==> config.mk <==
export PLATFORM = asap7
export DESIGN_NAME = store_v
export DESIGN_NICKNAME = d
export VERILOG_FILES = /design/src/rtl/tinyml_pkg.sv /design/src/rtl/store_v.sv
export SDC_FILE = /design/constraint.sdc
export NUM_CORES = 2
export LEC_CHECK = 0
export ABC_AREA = 1
export BUFFER_PORTS_ARGS = -buffer_cell BUFx2_ASAP7_75t_R
export CAP_MARGIN = 20
export CORE_MARGIN = 1.5
export CORE_UTILIZATION = 50
export CORNER = TC
export CTS_CLUSTER_DIAMETER = 25
export DETAILED_ROUTE_END_ITERATION = 16
export PLACE_DENSITY = 0.74
export SYNTH_ARGS = -nofsm -noshare
export SYNTH_HDL_FRONTEND = slang
export SYNTH_SLANG_ARGS = --single-unit
==> constraint.sdc <==
# times in ps, capacitances in fF
create_clock -name clk -period 770 [get_ports clk]
set_clock_uncertainty 5 [all_clocks]
set_input_delay 0 -clock clk [delete_from_list [all_inputs] [get_ports clk]]
set_output_delay 0 -clock clk [all_outputs]
set_load 5 [all_outputs]
==> src/rtl/tinyml_pkg.sv <==
// Shared constants for the tinyml accelerator: opcodes and default datapath sizes.
package tinyml_pkg;

    // Opcode of the STORE class that launches the vector store engine.
    localparam logic [3:0] OPC_STORE = 4'h3;

    localparam int TINYML_DATA_WIDTH = 8;
    localparam int TINYML_ADDR_WIDTH = 24;
    localparam int TINYML_MAX_LEN    = 128;
    localparam int TINYML_LEN_WIDTH  = 10;

endpackage

==> src/rtl/store_v.sv <==
// Vector store engine: snapshots a result vector on start and streams it to
// byte-addressed memory one element per accepted write, then pulses done.
module store_v
    import tinyml_pkg::*;
#(
    parameter int DATA_WIDTH = TINYML_DATA_WIDTH,
    parameter int ADDR_WIDTH = TINYML_ADDR_WIDTH,
    parameter int MAX_LEN    = TINYML_MAX_LEN,
    parameter int LEN_WIDTH  = TINYML_LEN_WIDTH
) (
    input  logic                         clk,
    input  logic                         rst_n,
    input  logic                         start,
    input  logic        [ADDR_WIDTH-1:0] base_addr,
    input  logic        [LEN_WIDTH-1:0]  length,
    input  logic signed [DATA_WIDTH-1:0] vec_in [MAX_LEN],
    output logic                         mem_we,
    output logic        [ADDR_WIDTH-1:0] mem_addr,
    output logic        [DATA_WIDTH-1:0] mem_wdata,
    input  logic                         mem_ready,
    output logic                         busy,
    output logic                         done,
    output logic                         err
);

    localparam int IDX_WIDTH = (MAX_LEN > 1) ? $clog2(MAX_LEN) : 1;

    typedef enum logic [1:0] {
        ST_IDLE   = 2'd0,
        ST_WRITE  = 2'd1,
        ST_FINISH = 2'd2
    } state_e;

    state_e                       state_q, state_d;
    logic        [IDX_WIDTH-1:0]  idx_q, idx_d;
    logic        [LEN_WIDTH-1:0]  len_q, len_d;
    logic                         mem_we_q, mem_we_d;
    logic        [ADDR_WIDTH-1:0] mem_addr_q, mem_addr_d;
    logic        [DATA_WIDTH-1:0] mem_wdata_q, mem_wdata_d;
    logic                         busy_q, busy_d;
    logic                         done_q, done_d;
    logic                         err_q, err_d;
    logic signed [DATA_WIDTH-1:0] vec_q [MAX_LEN];

    logic                         vec_load_s;
    logic                         accept_s;
    logic                         last_s;
    logic        [IDX_WIDTH-1:0]  idx_inc_s;

    function automatic logic len_legal(input logic [LEN_WIDTH-1:0] len);
        return (len != {LEN_WIDTH{1'b0}}) && (len <= LEN_WIDTH'(MAX_LEN));
    endfunction

    assign accept_s  = mem_we_q & mem_ready;
    assign idx_inc_s = idx_q + IDX_WIDTH'(1);
    assign last_s    = (LEN_WIDTH'(idx_q) == (len_q - LEN_WIDTH'(1)));

    // Next-state and next-output logic; outputs are computed one cycle ahead so they leave registers.
    always_comb begin
        state_d     = state_q;
        idx_d       = idx_q;
        len_d       = len_q;
        mem_we_d    = 1'b0;
        mem_addr_d  = {ADDR_WIDTH{1'b0}};
        mem_wdata_d = {DATA_WIDTH{1'b0}};
        busy_d      = 1'b0;
        done_d      = 1'b0;
        err_d       = 1'b0;
        vec_load_s  = 1'b0;

        case (state_q)
            ST_IDLE: begin
                if (start) begin
                    vec_load_s = 1'b1;
                    len_d      = length;
                    idx_d      = {IDX_WIDTH{1'b0}};
                    if (len_legal(length)) begin
                        // vec_q is only loaded at this edge, so the first byte comes straight from vec_in.
                        state_d     = ST_WRITE;
                        mem_we_d    = 1'b1;
                        mem_addr_d  = base_addr;
                        mem_wdata_d = vec_in[0];
                        busy_d      = 1'b1;
                    end else begin
                        state_d = ST_FINISH;
                        done_d  = 1'b1;
                        err_d   = 1'b1;
                    end
                end else begin
                    state_d = ST_IDLE;
                end
            end

            ST_WRITE: begin
                if (accept_s) begin
                    if (last_s) begin
                        state_d = ST_FINISH;
                        done_d  = 1'b1;
                    end else begin
                        idx_d       = idx_inc_s;
                        mem_we_d    = 1'b1;
                        mem_addr_d  = mem_addr_q + ADDR_WIDTH'(1);
                        mem_wdata_d = vec_q[idx_inc_s];
                        busy_d      = 1'b1;
                    end
                end else begin
                    mem_we_d    = 1'b1;
                    mem_addr_d  = mem_addr_q;
                    mem_wdata_d = mem_wdata_q;
                    busy_d      = 1'b1;
                end
            end

            ST_FINISH: begin
                state_d = ST_IDLE;
            end

            default: begin
                state_d = ST_IDLE;
            end
        endcase
    end

    // Control and output registers.
    always_ff @(posedge clk or negedge rst_n) begin
        if (!rst_n) begin
            state_q     <= ST_IDLE;
            idx_q       <= {IDX_WIDTH{1'b0}};
            len_q       <= {LEN_WIDTH{1'b0}};
            mem_we_q    <= 1'b0;
            mem_addr_q  <= {ADDR_WIDTH{1'b0}};
            mem_wdata_q <= {DATA_WIDTH{1'b0}};
            busy_q      <= 1'b0;
            done_q      <= 1'b0;
            err_q       <= 1'b0;
        end else begin
            state_q     <= state_d;
            idx_q       <= idx_d;
            len_q       <= len_d;
            mem_we_q    <= mem_we_d;
            mem_addr_q  <= mem_addr_d;
            mem_wdata_q <= mem_wdata_d;
            busy_q      <= busy_d;
            done_q      <= done_d;
            err_q       <= err_d;
        end
    end

    // Vector snapshot; later changes on vec_in cannot disturb a transfer in flight.
    always_ff @(posedge clk or negedge rst_n) begin
        if (!rst_n) begin
            for (int i = 0; i < MAX_LEN; i++) begin
                vec_q[i] <= {DATA_WIDTH{1'b0}};
            end
        end else if (vec_load_s) begin
            vec_q <= vec_in;
        end else begin
            vec_q <= vec_q;
        end
    end

    assign mem_we    = mem_we_q;
    assign mem_addr  = mem_addr_q;
    assign mem_wdata = mem_wdata_q;
    assign busy      = busy_q;
    assign done      = done_q;
    assign err       = err_q;

endmodule

=== Word level (Yosys, flattened, before mapping) ===
Cells that the tools add are included.

* Register bits after elaboration: 1078
* Input bits: 1062
* Logic and storage cells: 191

* Add/subtract/negate cells: 3
* Order comparisons: 2
* Equality and inequality tests: 6
* Muxes and demuxes: 35
* Bitwise gates (word level): 2
* Reductions and logical operators: 7

{| class="wikitable"
|+ Operators with widths
! operator !! count
|-
| two-way mux 24 bit || 4
|-
| binary-select mux 8 bit (select 7 bit) || 1
|-
| two-way mux 8 bit || 6
|-
| one-hot mux 24 bit (2 select lines) || 1
|-
| adder 24 x 1 -> 24 bit, second input constant || 1
|-
| two-way mux 7 bit || 3
|-
| one-hot mux 8 bit (2 select lines) || 1
|-
| one-hot mux 7 bit (2 select lines) || 1
|-
| two-way mux 1 bit || 11
|-
| equality test 7 x 10 -> 1 bit || 1
|-
| less-or-equal comparator 10 x 8 -> 1 bit, second input constant || 1
|-
| nonzero test 10 bit || 1
|-
| subtractor 10 x 1 -> 10 bit, second input constant || 1
|-
| greater-or-equal comparator 8 bit, second input constant || 1
|-
| two-way mux 2 bit || 4
|-
| != test 2 bit, second input constant || 4
|-
| NOT 7 -> 8 bit || 1
|-
| adder 7 x 1 -> 7 bit, second input constant || 1
|-
| one-hot mux 1 bit (2 select lines) || 2
|-
| one-hot mux 2 bit (2 select lines) || 1
|-
| AND reduction 2 bit || 2
|-
| AND reduction 4 bit || 1
|-
| equality test 2 x 1 -> 1 bit, second input constant || 1
|-
| zero test 2 bit || 1
|-
| 3 further kinds || 3
|}

=== Logic depth before layout (Yosys ltp) ===
* Word-level depth: 8
* Mapped depth: 14

=== Worst setup path before layout ===
Ideal clock, no wire load.

* Kind: register -> register
* Start point: register idx_q[0]
* End point: register mem_wdata_q[5], in the netlist mem_wdata[5]
* Setup time: 22.0 ps
* Arrival time: 341.2 ps
* Setup slack: 401.8 ps
* Cell stages (with the launch flop): 14
* Buffers on the path: 3
* Cells stage by stage: DFFASRHQNx1 BUFx3 XNOR2x2 INVx2 BUFx4f BUFx3 NAND2x1 AOI21x1 OAI21x1 AOI21x1 OAI21x1 NAND3x1 NAND2x1 AOI21x1

* Cells in the longest elaborated chain, start to end: 8
* Elaborated cells on any way between the ends: 9
* Classes of those cells: 1 x add/sub; 1 x eq/ne; 6 x mux; 1 x bitwise

{| class="wikitable"
|+ RTL lines
! what !! RTL line !! text
|-
| from (decl) || store_v.sv:35 || <nowiki>logic [IDX_WIDTH-1:0] idx_q, idx_d;</nowiki>
|-
| from (signal assigned) || store_v.sv:128 || <nowiki>idx_q <= {IDX_WIDTH{1'b0}};</nowiki>
|-
| from (signal assigned) || store_v.sv:138 || <nowiki>idx_q <= idx_d;</nowiki>
|-
| adder 7 x 1 -> 7 bit || store_v.sv:55 || <nowiki>assign idx_inc_s = idx_q + IDX_WIDTH'(1);</nowiki>
|-
| NOT 7 -> 8 bit (implied by the code) || store_v.sv:103 || <nowiki>mem_wdata_d = vec_q[idx_inc_s];</nowiki>
|-
| binary-select mux 8 bit (select 7 bit) || store_v.sv:103 ||
|-
| two-way mux 8 bit (implied by the code) (2 in a row) || store_v.sv:103 ||
|-
| two-way mux 8 bit * || store_v.sv:96 || <nowiki>if (last_s) begin</nowiki>
|-
| two-way mux 8 bit * || store_v.sv:95 || <nowiki>if (accept_s) begin</nowiki>
|-
| one-hot mux 8 bit (2 select lines) * || store_v.sv:71 || <nowiki>case (state_q)</nowiki>
|-
| to (signal assigned) || store_v.sv:132 || <nowiki>mem_wdata_q <= {DATA_WIDTH{1'b0}};</nowiki>
|-
| to (signal assigned) || store_v.sv:142 || <nowiki>mem_wdata_q <= mem_wdata_d;</nowiki>
|-
| to (decl) || store_v.sv:39 || <nowiki>logic [DATA_WIDTH-1:0] mem_wdata_q, mem_wdata_d;</nowiki>
|}

Mark *: on every way between the ends. The rest lies on a longest branch, timed or not. The select of a mux whose other input is x is not followed.
A chain may end at the register's enable or synchronous reset.

=== Worst setup path after layout ===
* Start point: register idx_q[0]
* End point: register mem_wdata_q[0], in the netlist mem_wdata[0]

The elaborated chain is that of the path after synthesis.

==> impl_metrics.toml <==
[layout]
nets = 11900
final_common_cell = "BUFx2"
nFillCells = 6092
finalInstanceArea_um2 = 1220
area_growth_pct = 48.2
most-common-layout-cells = "BUFx2 (4544), NOR2x1 (1311), DFFASRHQNx1 (1078), TIEHIx1 (1078), AO21x1 (1071)"
layout-drive-gt1-share_pct = 46.3
antenna_cells = 0

[setup_path]
path_cells = "BUFx6f > INVx4 > BUFx10 > BUFx24 > BUFx24 > AOI22x1 > AND2x2 > OA21x2 > OAI21x1 > AOI21x1 > OAI21x1 > AOI21x1 > NAND2x1 > AOI21x1"
path_common_cell = "AOI21x1"
crit_type = "flop to flop"
cp-start-kind = "flop"
r2r_slack_ps = 62
arrival_ps = 799
worstPathRequired_ps = 861
worstSetupEndpoint = "mem_wdata[0]"
reg2reg_from = "idx_q[0]"
crit_buf_inv = 5
end_kind = "flop"
slowest_delay_ps = 78
critPathSlowestCell = "DFFASRHQNx1"
worstPathMaxFanout = 66
path_depth = 14
crit_family = "buffers and inverters"
crit_start = "idx_q[0]"
r2r_end = "mem_wdata[0]"
rr_worst_depth = 14

[floorplan]
die-area_um2 = 1900
core-area_um2 = 1630
die_w_um = 43.6
die_y_um = 43.6
start_util_pct = 50.5
ioPinCount = 1098
row_count = 149

[synth]
synth_seq_area_share_pct = 49.6
yosysUniqueCellTypes = 38
ys_warn_count = 1
ys_ff_latch = 1078
syn_area_um2 = 824
syn_inst = 5504
avgSynthCellArea_um2 = 0.150

[timing]
timing.final.crit_share_pct = 92.0
max_slew_margin_pct = -23.2
holdWs_ps = -57.4
rsz0062_at_grt = "false"
hold_viol = 1003
fmax_mhz = 1410
drv_slew = 165
finalSetupViolCount = 0
worst_pin_slew_ps = 394
min_period_ps = 708
setup_ws_ps = 61.5
fin_tns_setup_ps = 0

[clock_network]
clkLatencyLatePin_ps = 118
ctsHtreeMaxLevel = 2
cts_tree = "done"
holdBufCountCts = 1565
cts.sinks = 1078
cts_buffers = 59
ctsRootBufferMaster = "BUFx8"
clk_path_buf_depth = 3
clkTransAtPathRegs_ps = 22
postCtsSetupBuffers = 0

[pwr]
finalPower_mw = 5.12
power_density_nw_per_um2 = 4200
p_leak_nw = 1050
ir_drop_mv = 3.58

[global_routing]
grt_pass1_wl_mm = 41.2
grt_pass1_vias = 63100
grt_max_degree = 246
grt.overflow.total = 0
gr-usage-all-layers_pct = 17.8

[placement]
numPortBuffers = 1097
place_ws_ps = 126
gp_congestion = 0.633
placed_area_um2 = 939
hpwl_mm = 20.2

[drt]
vias = 85400
drc = 0
wl_m2_mm = 8.79
highest_layer = "M7"
drt-initial-drc-count = 2894
first_pass_iters = 5
viasPerCell = 7.58
wl_m3_mm = 17.5
avgRoutedWirePerCell_um = 3.11
m4RoutedLength_mm = 6.47
postRouteAntennaNets = 0
wirelength_mm = 35.1

[outcome]
status = "complete, but fails checks"
violations = "hold timing, slew limit"

[flow_run]
max_cap_viol_count = 0

[hold_path]
hp-class = "input port to flop"
[sequential cells by signal, indices dropped and copies added, names as in the netlist]
| name | flops |
|---|---|
| state_q | 2 |
| err | 1 |
| mem_wdata | 8 |
| vec_q | 1024 |
| len_q | 10 |
| idx_q | 7 |
| mem_addr | 24 |
| done | 1 |
| busy | 1 |
[area by class of cell]
cell class	instances	area, um^2	share of cell area (%)
clock buffer	80	21.9	1.79
clock inverter	32	4.23	0.346
multi-input combinational	3787	373	30.6
timing repair buffer	4632	346	28.3
tie	1078	47.2	3.86
tap	373	10.9	0.891
inverter	201	9.14	0.749
sequential	1078	409	33.5
[worst reg2reg max path: stages (launching register included)]
cell and delay [ps]:
DFFASRHQNx1 78, BUFx6f 64, INVx4 64, BUFx10 46
BUFx24 97, BUFx24 34, AOI22x1 143, AND2x2 31
OA21x2 22, OAI21x1 12, AOI21x1 18, OAI21x1 22
AOI21x1 23, NAND2x1 15, AOI21x1 13
[power by group]
group          internal, mW  switching (mW)  leakage, nW  total [mW]
Combinational         0.947            1.41          789        2.36
Sequential             1.46          0.0299          223        1.49
Clock                 0.623           0.656         38.0        1.28
[metal layers]
metal	up-vias	track usage, %
M1	28100	-
M2	44400	38.1
M3	11200	36.6
M4	1560	8.21
M5	62	4.80
M6	10	0
M7	-	0
[worst min path at each step]
stage,depth (start not counted),slack [ps],to,startpoint
3_3_place_gp,1,15,vec_q[42],rst_n
5_1_grt,5,-63,vec_q[451],vec_in[451]
3_5_place_dp,1,12,vec_q[34],rst_n
6_report,5,-57,vec_q[451],vec_in[451]
2_1_floorplan,0,-26,busy,rst_n
4_1_cts,3,-111,mem_addr[5],base_addr[5]
[cells by family after synthesis]
logic type | Yosys count | share of synthesized area [%]
AOI/OAI and AO/OA | 2042 | 26.3
and+or+nand+nor | 1721 | 18.5
DFF | 1078 | 49.6
buffers and inverters | 638 | 5.14
xor gates and xnor gates | 24 | 0.469
other | 1 | 0.00531
[synthesized netlist by cell type, drive strengths merged]
library cell | number | area (um^2)
OA21 | 105 | 10.7
XOR2 | 21 | 3.37
NAND3 | 15 | 2.41
AO21 | 1071 | 93.7
AO22 | 30 | 3.94
TIEHI | 1 | 0.0437
DFFASRHQN | 1078 | 409
OAI21 | 153 | 17.8
OAI22 | 132 | 19.2
OR4 | 9 | 0.919
AOI22 | 177 | 25.8
OR3 | 38 | 3.32
NOR2 | 1316 | 115
OR2 | 5 | 0.437
AND3 | 42 | 3.67
AND5 | 1 | 0.117
AOI21 | 317 | 37.0
OA211 | 1 | 0.117
INV | 201 | 8.86
XNOR2 | 3 | 0.496
AND4 | 4 | 0.408
NAND2 | 198 | 17.4
AOI211 | 1 | 0.175
BUF | 437 | 33.5
OA22 | 55 | 8.02
AND2 | 89 | 7.79
OR5 | 1 | 0.117
NOR3 | 3 | 0.612
[stage by stage]
step / std cells / util, %
after detailed placement: 7694 / 57.6
after CTS: 9371 / 66.2
after floorplan: 6581 / -
final: 11300 / 74.8
after global placement: 7693 / 57.5
after global routing: 11300 / 74.8
No activity file was read; power rests on OpenSTA's default activity.
